This design was run with a modified .lib file in place of the original IHP SG13G2 PDK's. Gate delays, capacitances and power were changed (see the excerpt below), so these are not the results of the original IHP SG13G2. The PDK's .lef, .gds and wire RC files are unchanged.

File: src/rtl/reg_pkg.sv
// rtl/reg_pkg.sv - funsel encoding shared by reg_cell and reg_file_param
package reg_pkg;

    localparam int FUNSEL_W = 3;

    localparam logic [FUNSEL_W-1:0] FUNSEL_CLR  = 3'b000;
    localparam logic [FUNSEL_W-1:0] FUNSEL_LOAD = 3'b001;
    localparam logic [FUNSEL_W-1:0] FUNSEL_INC  = 3'b010;
    localparam logic [FUNSEL_W-1:0] FUNSEL_DEC  = 3'b011;
    localparam logic [FUNSEL_W-1:0] FUNSEL_SHL  = 3'b100;
    localparam logic [FUNSEL_W-1:0] FUNSEL_SHR  = 3'b101;
    localparam logic [FUNSEL_W-1:0] FUNSEL_ROL  = 3'b110;
    localparam logic [FUNSEL_W-1:0] FUNSEL_HOLD = 3'b111;

    typedef enum logic [FUNSEL_W-1:0] {
        FS_CLR  = FUNSEL_CLR,
        FS_LOAD = FUNSEL_LOAD,
        FS_INC  = FUNSEL_INC,
        FS_DEC  = FUNSEL_DEC,
        FS_SHL  = FUNSEL_SHL,
        FS_SHR  = FUNSEL_SHR,
        FS_ROL  = FUNSEL_ROL,
        FS_HOLD = FUNSEL_HOLD
    } funsel_e;

endpackage

File: src/rtl/reg_cell.sv
// rtl/reg_cell.sv - one register with clear/load/inc/dec/shift/rotate; REGFILE_SAT_EN selects saturating inc/dec
module reg_cell
    import reg_pkg::*;
#(
    parameter int N = 8
) (
    input  logic                clk,
    input  logic                rst,
    input  logic                enable,
    input  logic [FUNSEL_W-1:0] funsel,
    input  logic [N-1:0]        load,
    output logic [N-1:0]        q,
    output logic                ovf
);

    localparam logic [N-1:0] ALL_ONES = {N{1'b1}};
    localparam logic [N-1:0] ONE      = {{(N-1){1'b0}}, 1'b1};

    logic [N-1:0] next_q;
    logic         ovf_term;

    // Next value and overflow term for the selected operation on the current value
    always_comb begin
        next_q   = q;
        ovf_term = 1'b0;
        case (funsel_e'(funsel))
            FS_CLR:  next_q = '0;
            FS_LOAD: next_q = load;
            FS_INC: begin
                if (q == ALL_ONES) begin
                    ovf_term = 1'b1;
`ifdef REGFILE_SAT_EN
                    next_q   = ALL_ONES;
`else
                    next_q   = '0;
`endif
                end else begin
                    next_q = q + ONE;
                end
            end
            FS_DEC: begin
                if (q == '0) begin
                    ovf_term = 1'b1;
`ifdef REGFILE_SAT_EN
                    next_q   = '0;
`else
                    next_q   = ALL_ONES;
`endif
                end else begin
                    next_q = q - ONE;
                end
            end
            FS_SHL: begin
                next_q   = {q[N-2:0], 1'b0};
                ovf_term = q[N-1];
            end
            FS_SHR:  next_q = {1'b0, q[N-1:1]};
            FS_ROL:  next_q = {q[N-2:0], q[N-1]};
            FS_HOLD: next_q = q;
            default: next_q = q;
        endcase
    end

    // Only a selected cell may contribute to the overflow flag
    assign ovf = enable & ovf_term;

    // Register update: reset wins, otherwise apply operation when selected
    always_ff @(posedge clk) begin
        if (rst) begin
            q <= '0;
        end else if (enable) begin
            q <= next_q;
        end
    end

endmodule

File: src/rtl/reg_file_param.sv
// rtl/reg_file_param.sv - R x N register file with per-register ops and two read ports; REGFILE_SAT_EN selects saturation
module reg_file_param
    import reg_pkg::*;
#(
    parameter int N  = 8,
    parameter int R  = 8,
    parameter int SW = $clog2(R)
) (
    input  logic                clk,
    input  logic                rst,
    input  logic [N-1:0]        load,
    input  logic [FUNSEL_W-1:0] funsel,
    input  logic [R-1:0]        rsel,
    input  logic [SW-1:0]       o1sel,
    input  logic [SW-1:0]       o2sel,
    output logic [N-1:0]        o1,
    output logic [N-1:0]        o2,
    output logic                ovf
);

    localparam int RA = 2 ** SW;

    logic [N-1:0] q_arr  [R];
    logic [N-1:0] rd_arr [RA];
    logic [R-1:0] ovf_terms;

    for (genvar i = 0; i < R; i++) begin : g_cell
        reg_cell #(.N(N)) u_cell (
            .clk    (clk),
            .rst    (rst),
            .enable (rsel[i]),
            .funsel (funsel),
            .load   (load),
            .q      (q_arr[i]),
            .ovf    (ovf_terms[i])
        );
    end

    // Pad the read view to a power of two so out-of-range addresses read as zero
    for (genvar i = 0; i < RA; i++) begin : g_rd
        if (i < R) begin : g_live
            assign rd_arr[i] = q_arr[i];
        end else begin : g_zero
            assign rd_arr[i] = '0;
        end
    end

    // Read ports reflect current register contents
    always_comb begin
        o1 = rd_arr[o1sel];
        o2 = rd_arr[o2sel];
    end

    // Overflow flag is valid for the single cycle after the offending edge
    always_ff @(posedge clk) begin
        if (rst) begin
            ovf <= 1'b0;
        end else begin
            ovf <= |ovf_terms;
        end
    end

endmodule

File: config.mk
export PLATFORM = ihp-sg13g2
export DESIGN_NAME = reg_file_param
export DESIGN_NICKNAME = d
export VERILOG_FILES = /design/src/rtl/reg_pkg.sv /design/src/rtl/reg_cell.sv /design/src/rtl/reg_file_param.sv
export SDC_FILE = /design/constraint.sdc
export NUM_CORES = 1
export LEC_CHECK = 0
export ABC_AREA = 1
export BUFFER_PORTS_ARGS = -buffer_cell sg13g2_buf_2
export CAP_MARGIN = 15
export CORE_MARGIN = 20
export CORE_UTILIZATION = 29
export CTS_BUF_LIST = sg13g2_buf_8
export DETAILED_ROUTE_END_ITERATION = 7
export LIB_FILES = /design/modified/sg13g2_stdcell_typ_1p20V_25C.lib
export PLACE_DENSITY_LB_ADDON = 0.2
export SLEW_MARGIN = 15
export SYNTH_ARGS = -nofsm -noshare
export SYNTH_HDL_FRONTEND = slang
export SYNTH_SLANG_ARGS = --single-unit
File: constraint.sdc
create_clock -name clk -period 3.65 [get_ports clk]
set_clock_uncertainty 0.1 [all_clocks]
set_input_delay 0.365 -clock clk [delete_from_list [all_inputs] [get_ports clk]]
set_output_delay 0.365 -clock clk [all_outputs]
set_load 0.05 [all_outputs]
File: ihp-sg13g2_excerpts/config.mk
# From ihp-sg13g2/config.mk (excerpt)
# A value set with ?= is a default, which the design's own settings replace.
export DONT_USE_CELLS += \
sg13g2_lgcp_1 \
sg13g2_sighold \
sg13g2_slgcp_1 \
sg13g2_dfrbp_2
export CORE_MARGIN ?= 17.5
export PLACE_DENSITY ?= 0.65
export MIN_ROUTING_LAYER    ?= Metal2
export MAX_ROUTING_LAYER    ?= Metal5
File: ihp-sg13g2_excerpts/tech.lef
# From ihp-sg13g2/lef/sg13g2_tech.lef (excerpt)
LAYER Metal1
  TYPE ROUTING ;
  DIRECTION HORIZONTAL ;
  PITCH 0.42 ;
  WIDTH 0.16 ;
END Metal1
LAYER Metal2
  TYPE ROUTING ;
  DIRECTION VERTICAL ;
  PITCH 0.48 ;
  WIDTH 0.20 ;
END Metal2
LAYER Metal3
  TYPE ROUTING ;
  DIRECTION HORIZONTAL ;
  PITCH 0.42 ;
  WIDTH 0.20 ;
END Metal3
LAYER Metal4
  TYPE ROUTING ;
  DIRECTION VERTICAL ;
  PITCH 0.48 ;
  WIDTH 0.20 ;
END Metal4
LAYER Metal5
  TYPE ROUTING ;
  DIRECTION HORIZONTAL ;
  PITCH 0.42 ;
  WIDTH 0.20 ;
END Metal5
# From ihp-sg13g2/lef/sg13g2_stdcell.lef (excerpt)
SITE CoreSite
  CLASS CORE ;
  SIZE 0.48 BY 3.78 ;
END CoreSite
File: ihp-sg13g2_excerpts/setRC.tcl
# From ihp-sg13g2/setRC.tcl (excerpt)
# Resistance in kohm and capacitance in pF, per um of wire. Final timing uses extracted values instead.
set_layer_rc -layer Metal2 -resistance 2.53519E-03 -capacitance 1.69121E-04
set_layer_rc -layer Metal3 -resistance 1.54329E-03 -capacitance 1.82832E-04
set_layer_rc -layer Metal4 -resistance 6.31424E-04 -capacitance 1.66454E-04
set_layer_rc -layer Metal5 -resistance 6.84051E-04 -capacitance 8.57431E-05
set_wire_rc -signal -resistance 2.07259E-03 -capacitance 1.73072E-04
set_wire_rc -clock -resistance 2.48603E-03 -capacitance 1.44812E-04
File: ihp-sg13g2_excerpts/modified/cells.lib
/* modified .lib (not the original values) */
/* Excerpt of the modified library that the flow read. Cells: for some kinds of gate, the type with
   the most instances after synthesis (run 1). Some cells of the worst setup path after synthesis
   (run 1) are included. Some of that path's arcs have their delay table, with only the index points
   near the path's slews and loads. Of an arc's conditions, only those that set its delay on the
   path are kept. The other tables are samples, cut to their first index points. Other cells,
   attributes and tables are omitted. */
/* /design/modified/sg13g2_stdcell_typ_1p20V_25C.lib (modified) */
library (sg13g2_stdcell_typ_1p20V_25C) {
  delay_model : table_lookup;
  capacitive_load_unit (1,pf);
  leakage_power_unit : "1pW";
  time_unit : "1ns";
  voltage_unit : "1V";
  nom_voltage : 1.2;
  power_lut_template (POWER_7x7ds1) {
    variable_1 : input_transition_time;
    variable_2 : total_output_net_capacitance;
  }
  lu_table_template (TIMING_DELAY_7x7ds1) {
    variable_1 : input_net_transition;
    variable_2 : total_output_net_capacitance;
  }
  power_lut_template (passive_POWER_7x1ds1) {
    variable_1 : input_transition_time;
  }
  cell (sg13g2_a21o_1) {
    area : 12.7008;
    cell_leakage_power : 199.453;
    pin (X) {
      direction : "output";
      function : "((A1*A2)+B1)";
      timing () {
        related_pin : "B1";
        timing_sense : positive_unate;
        timing_type : combinational;
        when : "(A1 * !A2)";
        cell_fall (TIMING_DELAY_7x7ds1) {
          index_1 ("0.0186, 0.0966");
          index_2 ("0.001, 0.0234");
          values ( \
            "0.114478, 0.196536", \
            "0.155639, 0.238169" \
          );
        }
      }
    }
    pin (A1) {
      direction : "input";
      capacitance : 0.00290781;
    }
    pin (A2) {
      direction : "input";
      capacitance : 0.00300385;
    }
    pin (B1) {
      direction : "input";
      capacitance : 0.00281584;
    }
  }
  cell (sg13g2_and2_1) {
    area : 9.072;
    cell_leakage_power : 272.468;
    pin (X) {
      direction : "output";
      function : "(A*B)";
      timing () {
        related_pin : "A";
        timing_sense : positive_unate;
        timing_type : combinational;
        cell_rise (TIMING_DELAY_7x7ds1) {
          index_1 ("0.0186, 0.0966, 0.174");
          index_2 ("0.001, 0.0234, 0.039");
          values ( \
            "0.0603307, 0.122925, 0.162694", \
            "0.0896234, 0.153103, 0.192804", \
            "0.108846, 0.173077, 0.212984" \
          );
        }
      }
    }
    pin (A) {
      direction : "input";
      capacitance : 0.00264426;
    }
    pin (B) {
      direction : "input";
      capacitance : 0.00263756;
    }
  }
  cell (sg13g2_buf_1) {
    area : 7.2576;
    cell_leakage_power : 136.793;
    pin (X) {
      direction : "output";
      function : "A";
      timing () {
        related_pin : "A";
        timing_sense : positive_unate;
        timing_type : combinational;
        cell_rise (TIMING_DELAY_7x7ds1) {
          index_1 ("0.0186, 0.0966, 0.174");
          index_2 ("0.0234, 0.039, 0.0648, 0.108");
          values ( \
            "0.118774, 0.163658, 0.237744, 0.361498", \
            "0.153705, 0.198661, 0.272631, 0.396575", \
            "0.175902, 0.220773, 0.294867, 0.418646" \
          );
        }
      }
    }
    pin (A) {
      direction : "input";
      capacitance : 0.00244446;
    }
  }
  cell (sg13g2_dfrbpq_1) {
    area : 48.9888;
    cell_leakage_power : 581.988;
    pin (Q) {
      direction : "output";
      function : "IQ";
      timing () {
        related_pin : "CLK";
        timing_sense : non_unate;
        timing_type : rising_edge;
        cell_rise (TIMING_DELAY_7x7ds1) {
          index_1 ("0.0186, 0.0966");
          index_2 ("0.001, 0.0234, 0.039");
          values ( \
            "0.154749, 0.21934, 0.262223", \
            "0.191944, 0.257105, 0.300103" \
          );
        }
      }
    }
    pin (CLK) {
      direction : "input";
      capacitance : 0.00243732;
      internal_power () {
        rise_power (passive_POWER_7x1ds1) {
          index_1 ("0.0186, 0.0966, 0.174");
          values ( \
            "0.0112677, 0.0108737, 0.0109006" \
          );
        }
      }
    }
    pin (D) {
      direction : "input";
      capacitance : 0.00124927;
    }
    pin (RESET_B) {
      direction : "input";
      capacitance : 0.00447626;
    }
    ff (IQ,IQN) {
      clear : "RESET_B'";
      clocked_on : "CLK";
      next_state : "D";
    }
  }
  cell (sg13g2_inv_1) {
    area : 5.4432;
    cell_leakage_power : 102.695;
    pin (Y) {
      direction : "output";
      function : "!(A)";
      timing () {
        related_pin : "A";
        timing_sense : negative_unate;
        timing_type : combinational;
        cell_rise (TIMING_DELAY_7x7ds1) {
          index_1 ("0.0186, 0.0966, 0.174");
          index_2 ("0.001, 0.0234, 0.039");
          values ( \
            "0.0215929, 0.0891417, 0.134544", \
            "0.0418251, 0.133748, 0.180959", \
            "0.0519323, 0.169082, 0.221799" \
          );
        }
      }
    }
    pin (A) {
      direction : "input";
      capacitance : 0.00252336;
    }
  }
  cell (sg13g2_mux2_1) {
    area : 18.144;
    cell_leakage_power : 270.973;
    pin (X) {
      direction : "output";
      function : "(!S*A0)+(S*A1)";
      timing () {
        related_pin : "A1";
        timing_sense : positive_unate;
        timing_type : combinational;
        cell_rise (TIMING_DELAY_7x7ds1) {
          index_1 ("0.0186, 0.0966");
          index_2 ("0.0234, 0.039, 0.0648");
          values ( \
            "0.169259, 0.219444, 0.30169", \
            "0.208979, 0.259343, 0.341743" \
          );
        }
      }
    }
    pin (A0) {
      direction : "input";
      capacitance : 0.00336447;
    }
    pin (A1) {
      direction : "input";
      capacitance : 0.00349038;
    }
    pin (S) {
      direction : "input";
      capacitance : 0.00611088;
    }
  }
  cell (sg13g2_nand2_1) {
    area : 7.2576;
    cell_leakage_power : 122.681;
    pin (Y) {
      direction : "output";
      function : "!(A*B)";
      timing () {
        related_pin : "A";
        timing_sense : negative_unate;
        timing_type : combinational;
        cell_rise (TIMING_DELAY_7x7ds1) {
          index_1 ("0.0186, 0.0966");
          index_2 ("0.001, 0.0234, 0.039");
          values ( \
            "0.0209006, 0.0799115, 0.119688", \
            "0.0402092, 0.119152, 0.160348" \
          );
        }
      }
      internal_power () {
        related_pin : "B";
        rise_power (POWER_7x7ds1) {
          index_1 ("0.0186, 0.0966, 0.174");
          index_2 ("0.001, 0.0234, 0.039");
          values ( \
            "0.00295395, 0.00317737, 0.00314", \
            "0.00272294, 0.00297123, 0.0029791", \
            "0.00289911, 0.00287784, 0.00293404" \
          );
        }
      }
    }
    pin (A) {
      direction : "input";
      capacitance : 0.00346312;
    }
    pin (B) {
      direction : "input";
      capacitance : 0.00357374;
    }
  }
  cell (sg13g2_nor2_2) {
    area : 10.8864;
    cell_leakage_power : 273.671;
    pin (Y) {
      direction : "output";
      function : "!(A+B)";
      timing () {
        related_pin : "A";
        timing_sense : negative_unate;
        timing_type : combinational;
        cell_rise (TIMING_DELAY_7x7ds1) {
          index_1 ("0.0186, 0.0966");
          index_2 ("0.001, 0.0234, 0.039");
          values ( \
            "0.0523948, 0.14125, 0.201575", \
            "0.0834284, 0.182074, 0.243458" \
          );
        }
      }
    }
    pin (A) {
      direction : "input";
      capacitance : 0.00638365;
    }
    pin (B) {
      direction : "input";
      capacitance : 0.00616475;
    }
  }
  cell (sg13g2_o21ai_1) {
    area : 9.072;
    cell_leakage_power : 236.817;
    pin (Y) {
      direction : "output";
      function : "!((A1+A2)*B1)";
      timing () {
        related_pin : "A2";
        timing_sense : negative_unate;
        timing_type : combinational;
        cell_fall (TIMING_DELAY_7x7ds1) {
          index_1 ("0.0966, 0.174, 0.3294, 0.6408");
          index_2 ("0.001, 0.0234");
          values ( \
            "0.0663195, 0.178865", \
            "0.0797876, 0.209511", \
            "0.0957199, 0.258862", \
            "0.112259, 0.333297" \
          );
        }
      }
      timing () {
        related_pin : "B1";
        timing_sense : negative_unate;
        timing_type : combinational;
        when : "(!A1 * A2)";
        cell_rise (TIMING_DELAY_7x7ds1) {
          index_1 ("0.0186, 0.0966, 0.174");
          index_2 ("0.001, 0.0234");
          values ( \
            "0.027784, 0.110095", \
            "0.0529915, 0.156091", \
            "0.066263, 0.194457" \
          );
        }
      }
      internal_power () {
        related_pin : "B1";
        rise_power (POWER_7x7ds1) {
          index_1 ("0.0186, 0.0966");
          index_2 ("0.001, 0.0234");
          values ( \
            "0.00162257, 0.00211461", \
            "0.00147563, 0.00188848" \
          );
        }
      }
    }
    pin (A1) {
      direction : "input";
      capacitance : 0.00424815;
    }
    pin (A2) {
      direction : "input";
      capacitance : 0.00420916;
    }
    pin (B1) {
      direction : "input";
      capacitance : 0.00404413;
    }
  }
  cell (sg13g2_tiehi) {
    area : 7.2576;
    cell_leakage_power : 101.616;
    pin (L_HI) {
      direction : "output";
      function : "1";
    }
  }
  cell (sg13g2_xnor2_1) {
    area : 14.5152;
    cell_leakage_power : 455.755;
    pin (Y) {
      direction : "output";
      function : "!(A^B)";
      timing () {
        related_pin : "A";
        timing_sense : non_unate;
        timing_type : combinational;
        cell_rise (TIMING_DELAY_7x7ds1) {
          index_1 ("0.0186, 0.0966");
          index_2 ("0.001, 0.0234");
          values ( \
            "0.0745227, 0.255389", \
            "0.112255, 0.299459" \
          );
        }
      }
    }
    pin (A) {
      direction : "input";
      capacitance : 0.00708346;
    }
    pin (B) {
      direction : "input";
      capacitance : 0.00641127;
    }
  }
}
Results with the modified .lib:
Word-level counts from Yosys, hierarchy flattened

Index checks and enable logic that the tools add are counted.
W data, S select, Z words.

Bits in registers: 65
Input port bits: 27

$lt $le $gt $ge: 2
Bitwise gates (word level): 11
Eq/ne operators: 15
Reductions and logical operators: 18
Add/subtract/negate cells: 16
Muxes and demuxes: 54

Operators with widths:

| cell                  | count |
|---|---|
| $pmux W8 S7           | 8 |
| $mux W8               | 20 |
| $add A8 B1 Y8 const B | 8 |
| $eq A8 B8 Y1 const B  | 8 |
| $logic_not A8 Y1      | 8 |
| $sub A8 B1 Y8 const B | 8 |
| $bmux W8 S3           | 2 |
| $pmux W1 S3           | 8 |
| $mux W1               | 16 |
| $reduce_and A2 Y1     | 8 |
| $eq A3 B3 Y1 const B  | 4 |
| $and A1 B1 Y1         | 8 |
| $ge A4 B4 Y1 const B  | 2 |
| $not A3 Y4            | 2 |
| $reduce_or A8 Y1      | 1 |
| $eq A3 B2 Y1 const B  | 2 |
| $eq A3 B1 Y1 const B  | 1 |
| $logic_not A3 Y1      | 1 |
| $not A1 Y1            | 1 |

Logic depth before layout (Yosys ltp)

Gate-level depths: netlist (run 1).

Word-level depth: 5
Mapped depth: 16

By module

From an unflattened synthesis (run 1), not the netlist that was laid out.

Cell total of the unflattened synthesis: 1637
Area, all modules: 16389.5 um^2

Modules (own cells, without submodules):

| module                           | area an instance (um^2) | cells an instance | instances | seq. area each (um^2) |
|---|---|---|---|---|
| reg_cell at g_cell[0].u_cell ... | 1589.4                  | 158               | 7         | 391.9 |
| reg_file_param                   | 3685.0                  | 373               | 1         | 49.0 |
| reg_cell at g_cell[7].u_cell     | 1578.5                  | 158               | 1         | 391.9 |

Worst setup path before layout (run 1)

No wires, ideal clock.

Path type: input to output
Start point: input port o1sel[2]
End point: output port o1[0]
Data required time: 3.185 ns
Stages on the path: 6
Path slack: 1.881 ns
Path buffers: 2
Arrival time: 1.304 ns
Cell sequence: buf_1 buf_1 o21ai_1 a21o_1 o21ai_1 mux2_1

Longest elaborated chain between the ends: 4

RTL lines:

| what                                        | RTL line             | source |
|---|---|---|
| start, declared                             | reg_file_param.sv:14 | `input logic [SW-1:0] o1sel,` |
| $not A3 Y4 (implied by the code)            | reg_file_param.sv:50 | `o1 = rd_arr[o1sel];` |
| $bmux W8 S3                                 | reg_file_param.sv:50 |  |
| $mux W8 (implied by the code) (2 in series) | reg_file_param.sv:50 |  |
| end, declared                               | reg_file_param.sv:16 | `output logic [N-1:0] o1,` |

No other way between the ends. The select of a mux whose other input is x is not followed.

Final worst setup path (run 1)

Start point: input port o2sel[0]
End point: output port o2[2]

Longest elaborated chain between the ends: 4

RTL lines:

| what                                        | RTL line             | source |
|---|---|---|
| start, declared                             | reg_file_param.sv:15 | `input logic [SW-1:0] o2sel,` |
| $not A3 Y4 (implied by the code)            | reg_file_param.sv:51 | `o2 = rd_arr[o2sel];` |
| $bmux W8 S3                                 | reg_file_param.sv:51 |  |
| $mux W8 (implied by the code) (2 in series) | reg_file_param.sv:51 |  |
| end, declared                               | reg_file_param.sv:17 | `output logic [N-1:0] o2,` |

No other way between the ends. The select of a mux whose other input is x is not followed.

Cells and area after synthesis (run 1), for the excerpt's cell types

Instances and area:

| cell             | count | area of all instances (um^2) |
|---|---|---|
| nand2_1          | 344   | 2496.6 |
| inv_1            | 220   | 1197.5 |
| o21ai_1          | 167   | 1515.0 |
| a21o_1           | 73    | 927.2 |
| dfrbpq_1         | 65    | 3184.3 |
| buf_1            | 53    | 384.7 |
| mux2_1           | 16    | 290.3 |
| nor2_2           | 16    | 174.2 |
| and2_1           | 2     | 18.1 |
| xnor2_1          | 1     | 14.5 |
| tiehi            | 1     | 7.3 |
| other types (16) | 363   | 3924.5 |
| total            | 1321  | 14134.2 |

Slew, load and delay along the worst setup path after synthesis (run 1)

No wires, ideal clock.

Path type: input to output
Input arrival: 0.3650 ns

Arcs:

| cell    | timing arc | edges      | slew at the input (ns) | fanout | load (pF) | arc delay (ns) | output arrival (ns) |
|---|---|---|---|---|---|---|---|
| buf_1   | A->X       | rise->rise | 0.0000                 | 10     | 0.0326    | 0.1370         | 0.5020 |
| buf_1   | A->X       | rise->rise | 0.1450                 | 10     | 0.0444    | 0.2281         | 0.7301 |
| o21ai_1 | A2->Y      | rise->fall | 0.1947                 | 1      | 0.0028    | 0.0924         | 0.8225 |
| a21o_1  | B1->X      | fall->fall | 0.0602                 | 1      | 0.0039    | 0.1472         | 0.9697 |
| o21ai_1 | B1->Y      | fall->rise | 0.0393                 | 1      | 0.0035    | 0.0444         | 1.0141 |
| mux2_1  | A1->X      | rise->rise | 0.0871                 | 1      | 0.0500    | 0.2896         | 1.3037 |

Arrival time: 1.3037 ns
Data required time: 3.1850 ns
Path slack: 1.8813 ns

Results with the modified .lib:
==> metrics.md, run 1 <==
| Metric | Value |
|---|---|
| Most used flip-flop cell after synthesis | `dfrbpq_1` |
| Ranking of synthesized cells by area | `dfrbpq_1 23%, nand2_1 18%, o21ai_1 11%` |
| Crit end category | `primary output` |
| Initial antenna violation count | `0` |
| Vias in the first global route | `8,549` |
| Via Count | `8,905` |
| Post-CTS Setup Inserts | `0` |
| Resized Gates After CTS | `0` |
| Post-route DRC violation count | `0` |
| Worst path arrival time | `~1.8 ns` |
| Worst-path clk slew | `around 0.030 ns` |
| Startpoint types | `primary input` |
| Count of input and output buffers | `43` |
| Worst endpoint required time | `3.18 ns` |
| Top cell type's share of synthesized area | `0.2253` |
| Final net count | `between 1,000 and 1,500` |
| Die Footprint | `a little under 70,000 um^2` |
| Synthesis-to-layout area growth | `5.635%` |
| CTS tree | `done` |
| Final ANT Viol Nets | `0` |
| Pwr Density | `about 160 nW/um^2` |
| Total wire length | `40,620 um` |
| Antenna Cells | `0` |
| Post-synthesis sequential area ratio | `0.2253` |
| Final HPWL DP | `31,720 um` |
| Root buffer cell | `buf_8` |
| Cells after synthesis | `1,321` |
| DRT iter0 DRCs | `546` |
| WL/cell | `28.11 um` |
| Setup Crit Path Kind | `primary input to primary output` |
| Most common cell in the netlist | `nand2_1` |
| Finished Core Util | `0.3145` |
| DR vias/cell | `6.163` |
| Setup_tns | `0 ns` |
| R2R setup slack | `approximately 2.0 ns` |
| Total I/O pin count | `44` |
| Clk sinks | `65` |
| Total of max-cap violations | `0` |
| Final GP Congestion | `roughly 0.5` |
| Final Hold Vio Count | `0` |
| Flip-flop and latch count after synthesis | `65` |
| Max H-tree Level | `4` |
| Post-layout minimum cycle time | `~2.2 ns` |
| Length of routed wiring on Metal2 | `roughly 21,000 um` |
| Peak VDD IR | `between 6 and 7 mV` |
| CTS buffer count | `17` |
| Initial core utilization | `0.2977` |
| Pre-CTS setup slack | `1.328 ns` |
| Mean Syn Cell Area | `~11 um^2` |
| Overflow after GRT | `0` |
| Max-slew headroom | `0.7230` |
| Top cells by count, synth | `344 x nand2_1, 220 x inv_1, 167 x o21ai_1, 142 x nand3_1, 73 x a21o_1` |
| Distinct cells, synth | `27` |
| First-pass DRT Iterations | `5` |
| Result of the run | `finished with violations` |
| Post-synthesis cell area | `14,130 um^2` |
| CORE AREA | `47,470 um^2` |
| Total GRT Usage | `0.07838` |
| Taps Inserted | `0` |
| Worst hold path type | `primary input to flip-flop` |
| Ys Warns | `1` |
| Die width | `260.8 um` |
| Leak Pwr | `roughly 3.5 uW` |
| Max clock buf depth | `2` |
| Final worst-path cycle share | `0.6144` |
| Max Slew Vio Count | `0` |
| RSZ-0062 raised after global routing | `no` |
| Global-route wire length before repair | `60,970 um` |
| # rows | `57` |
| Final setup viols | `0` |
| Clk Latency, worst-skew pair | `around 0.25 ns` |
| Length of routed Metal4 wiring | `2044 um` |
| Share of post-route cells with drive strength above 1 | `0.08789` |
| Critical path peak fanout | `8` |
| Die height | `260.8 um` |
| Max-fanout violation count | `1` |
| DR WL Metal3 | `around 17,000 um` |
| Largest net degree at the start of global routing | `17` |
| Failing checks | `fanout limit` |
| Final critical-path setup slack | `roughly 1.4 ns` |
| Hold buffer count at CTS | `0` |
| Fmax | `0.4459 GHz` |
| Largest area contributor in the netlist | `dfrbpq_1` |
| Worst slew pin tran | `0.6946 ns` |
-- layout by cell type (no fill, tap or decap), types with 44 or more instances in the layout --
| master | netlist | layout |
|---|---|---|
| nand2_1 | 344 | 344 |
| dfrbpq_1 | 65 | 65 |
| nand4_1 | 55 | 55 |
| inv_1 | 220 | 235 |
| buf_1 | 53 | 85 |
| nand3_1 | 142 | 142 |
| buf_2 | 19 | 44 |
| tiehi | 1 | 65 |
| a21o_1 | 73 | 73 |
| o21ai_1 | 167 | 167 |
-- report_power, final --
| group | internal [uW] | switching (uW) |
|---|---|---|
| Sequential | 1050 | 68.5 |
| Combinational | 241 | 401 |
| Clock | 355 | 246 |
| Total | 1650 | 716 |
-- cells by family (layout without fill, tap and decap cells) --
logic type	after synthesis	count (layout)	share of synthesized area
AOI/OAI and AO/OA	267	267	0.1982
xor gates and xnor gates	1	1	0.001027
buffers and inverters	347	407	0.1809
DFF	65	65	0.2253
muxes	16	16	0.02054
other	1	65	0.0005135
and+or+nand+nor	624	624	0.3736
-- stage by stage --
step / hold slack, ns / total power (uW) / instance area (um^2) / std cells
finish: 0.2351 / 2367 / 14930 / 1445
global route: 0.2326 / 2489 / 14930 / 1445
CTS: 0.2179 / 2380 / 14930 / 1445
detailed placement: 0.3102 / 1765 / 14450 / 1413
global placement: 0.3057 / 1765 / 14450 / 1413
floorplan: 0.2550 / 1628 / 14600 / 1385
-- registers in the layout (all words and copies together), names as in the netlist --
name             count
ovf                  1
g_cell.u_cell.q     64
-- worst paths after layout --
check / start / end / cells past startpoint
hold / removal: rst / g_cell[7].u_cell.q[7] / 3
setup / recovery: o2sel[0] / o2[2] / 9
setup reg to reg: g_cell[3].u_cell.q[0] / ovf / 13
hold reg to reg: g_cell[2].u_cell.q[7] / g_cell[2].u_cell.q[7] / 4
-- critical path: stages --
cell     delay [ns]
buf_2          0.10
buf_1          0.16
buf_1          0.22
buf_1          0.24
o21ai_1        0.09
a21o_1         0.17
o21ai_1        0.06
mux2_1         0.19
buf_2          0.18
-- per-layer routing --
metal   share of wire  track usage  vias to the layer above
Metal1              -            -                     4472
Metal3           0.43       0.1207                      307
Metal2           0.52       0.2002                     4126
Metal5              0            0                        -
Metal4          0.050     0.001074                        0
-- final cells by class --
class / count / area (um^2)
Fill cell: 3404 / 32540
Multi-Input combinational cell: 908 / 8386
Sequential cell: 65 / 3184
Inverter: 246 / 1390
Timing Repair Buffer: 129 / 1016
Tie cell: 65 / 471.7
Clock buffer: 17 / 401.0
Clock inverter: 15 / 81.65
(Power assumes the default switching activity.)
==> run 2, diff against run 1 <==
==> constraint.sdc (replaced) <==
create_clock -name clk -period 1.9 [get_ports clk]
set_clock_uncertainty 0.1 [all_clocks]
set_input_delay 0.19 -clock clk [delete_from_list [all_inputs] [get_ports clk]]
set_output_delay 0.19 -clock clk [all_outputs]
set_load 0.05 [all_outputs]
Results with the modified .lib:
==> metrics.md, run 2 (same netlist as run 1, synthesis figures left out) <==
| Metric | Value |
|---|---|
| Result of the run | `finished with violations` |
| Failing checks | `fanout limit` |
| Max-slew headroom | `0.7875 (+0.06458)` |
| Worst-path clk slew | `0.03 ns (about the same)` |
| Vias in the first global route | `8,542 (-0.082%)` |
| Area of the multi-input gates | `8386 um^2 (unchanged)` |
| CP max stage delay | `0.26 ns (+0.02 ns)` |
| Dpl cell area | `14,840 um^2 (+2.7%)` |
| Largest regs | `g_cell.u_cell.q x64, ovf x1` |
| DRT iter0 DRCs | `690 (+26%)` |
| Final Hold Vio Count | `0 (unchanged)` |
| CORE AREA | `47,470 um^2 (unchanged)` |
| Final GP Congestion | `0.5045 (+3.8%)` |
| # rows | `57 (unchanged)` |
| Placed insts | `1,452 (+2.8%)` |
| Worst path arrival time | `1.72 ns (-0.06 ns)` |
| Taps Inserted | `0 (unchanged)` |
| Worst endpoint required time | `1.94 ns (-1.24 ns)` |
| First-pass DRT Iterations | `5 (unchanged)` |
| CTS tree | `done` |
| Max-fanout violation count | `1 (unchanged)` |
| WP depth | `13 (+4)` |
| Post-route DRC violation count | `0 (unchanged)` |
| P_sw | `1389 uW (+94%)` |
| Final ANT Viol Nets | `0 (unchanged)` |
| Comb pwr share | `0.276 (+0.005)` |
| DR vias/cell | `6.078 (-1.4%)` |
| Max reg flops | `64 (unchanged)` |
| Commonest non-fill, non-tap cells in the layout | `344 x nand2_1, 234 x inv_1, 167 x o21ai_1, 142 x nand3_1, 95 x buf_1` |
| Antenna Cells | `0 (unchanged)` |
| Worst hold path type | `primary input to flip-flop` |
| Max H-tree Level | `4 (unchanged)` |
| CP dominant cell by count | `nand3_1` |
| Fmax | `0.5928 GHz` |
| RSZ-0062 raised after global routing | `no` |
| CTS buffer count | `17 (unchanged)` |
| Final setup viols | `0 (unchanged)` |
| Post-CTS Setup Inserts | `0 (unchanged)` |
| Filler instances | `3,407 (+0.088%)` |
| Reg area | `3184 um^2 (unchanged)` |
| Total wire length | `41,600 um (+2.4%)` |
| CP max stage cell | `dfrbpq_1` |
| Worst slew pin tran | `0.5327 ns (-0.1619 ns)` |
| Clock network power share | `0.254 (-0.002)` |
| Count of input and output buffers | `43 (unchanged)` |
| Fin Hold WS | `0.04175 ns (-0.1933 ns)` |
| Synthesis-to-layout area growth | `8.447%` |
| Total of max-cap violations | `0 (unchanged)` |
| Die Footprint | `68,000 um^2 (unchanged)` |
| Via Count | `9,020 (+1.3%)` |
| Total GRT Usage | `0.08032 (+0.001939)` |
| R2r worst-path depth | `13 (unchanged)` |
| Startpoint types | `flip-flop` |
| Length of routed wiring on Metal2 | `21,020 um (-0.73%)` |
| WL/cell | `28.03 um (-0.27%)` |
| Crit path cell chain | `nor2_2, nand2_2, inv_4, nand3_1, nor2_2, nand3_1, nand2_1, nand3_1, nand3_1, inv_2, nand3_1, nand2_1, inv_2` |
| Crit end category | `flip-flop` |
| Final net count | `1,498 (+2.7%)` |
| Global-route wire length before repair | `61,870 um (+1.5%)` |
| Peak VDD IR | `15.11 mV (+120%)` |
| Share of post-route cells with drive strength above 1 | `0.1058 (+0.01791)` |
| Switch share | `0.3034 (+0.0008632)` |
| Crit-path leading delay family | `simple AND/OR/NAND/NOR gates` |
| Commonest non-fill, non-tap cell in the layout | `nand2_1` |
| Hold buffer count at CTS | `0 (unchanged)` |
| Overflow after GRT | `0 (unchanged)` |
| Final HPWL DP | `32,880 um (+3.7%)` |
| Max clock buf depth | `2 (unchanged)` |
| Buf/Inv on CP | `3 (-2)` |
| Seq pwr share | `0.470 (-0.003)` |
| DR WL Metal3 | `18,110 um (+4.1%)` |
| Final worst-path cycle share | `0.8878` |
| Largest reg by FF count | `g_cell.u_cell.q` |
| Total I/O pin count | `44 (unchanged)` |
| Clk Latency, worst-skew pair | `0.26 ns (about the same)` |
| Hold path depth | `3 (unchanged)` |
| Pwr Density | `298.6 nW/um^2 (+88%)` |
| Initial core utilization | `0.2977 (unchanged)` |
| Die height | `260.8 um (unchanged)` |
| Length of routed Metal4 wiring | `2414 um (+18%)` |
| Max Slew Vio Count | `0 (unchanged)` |
| Setup Crit Path Kind | `flip-flop to flip-flop` |
| Leak Pwr | `3.480 uW (-1.4%)` |
| Initial antenna violation count | `0 (unchanged)` |
| Largest net degree at the start of global routing | `17 (unchanged)` |
| Clk sinks | `65 (unchanged)` |
| Die width | `260.8 um (unchanged)` |
| Post-layout minimum cycle time | `roughly 1.7 ns` |
| Critical path peak fanout | `6 (-2)` |
| Fin cells | `1,484 (+2.7%)` |
| Fin area | `15,330 um^2 (+2.7%)` |
| Overall power | `4578 uW (+93%)` |
| Internal | `3185 uW (+93%)` |
| Root buffer cell | `buf_8` |
run 2: changes by cell type in the layout (fill, tap and decap cells not counted), sizes merged:
cell	change
buf	+39
run 2: area by class of cell:
type                            instances  share of cell area
Multi-Input combinational cell        908              0.5471
Sequential cell                        65              0.2077
Timing Repair Buffer                  168             0.09209
Inverter                              246             0.09079
Tie cell                               65             0.03078
Clock buffer                           17             0.02616
Clock inverter                         15            0.005327
run 2: through the flow:
step / utilization / worst slack, ns / setup TNS [ns]
after global routing: 0.3229 / 0.04462 / 0
final: 0.3229 / 0.2131 / 0
after detailed placement: 0.3127 / 0.06863 / 0
after CTS: 0.3229 / 0.1278 / 0
after global placement: 0.3127 / -0.01198 / -0.01198
after floorplan: - / 0.4813 / 0
run 2: timing repair:
item	4_1_cts	5_1_grt
hold endpoints to repair	0	0
setup endpoints to repair	0	1
resized for setup	0	1
run 2: power by group through the flow:
stage          Combinational (uW)  Sequential [uW]  Clock, uW
6_report                     1260             2150       1160
5_1_grt                      1390             2170       1260
4_1_cts                      1260             2150       1200
3_5_place_dp                 1250             2170          0
3_3_place_gp                 1250             2170          0
2_1_floorplan                1050             2070          0
run 2: path summary, 6_finish.rpt:
check	to	slack [ns]	start
setup / recovery	ovf	0.21	g_cell[3].u_cell.q[0]
hold / removal	g_cell[7].u_cell.q[7]	0.04	rst
setup reg to reg	ovf	0.21	g_cell[3].u_cell.q[0]
hold reg to reg	g_cell[2].u_cell.q[7]	0.30	g_cell[2].u_cell.q[7]
run 2: layer usage:
metal   track usage  vias to the layer above  share of wire
Metal1            -                     4567              -
Metal2       0.1996                     4132           0.51
Metal3       0.1264                      317           0.44
Metal4     0.003222                        4          0.058
Metal5            0                        -         0.0012
run 2: worst reg2reg max path, stage delays in order (launching register included):
cell and delay [ns]:
dfrbpq_1 0.26, nor2_2 0.14, nand2_2 0.09, inv_4 0.04
nand3_1 0.18, nor2_2 0.22, nand3_1 0.10, nand2_1 0.05
nand3_1 0.17, nand3_1 0.08, inv_2 0.03, nand3_1 0.03
nand2_1 0.05, inv_2 0.03
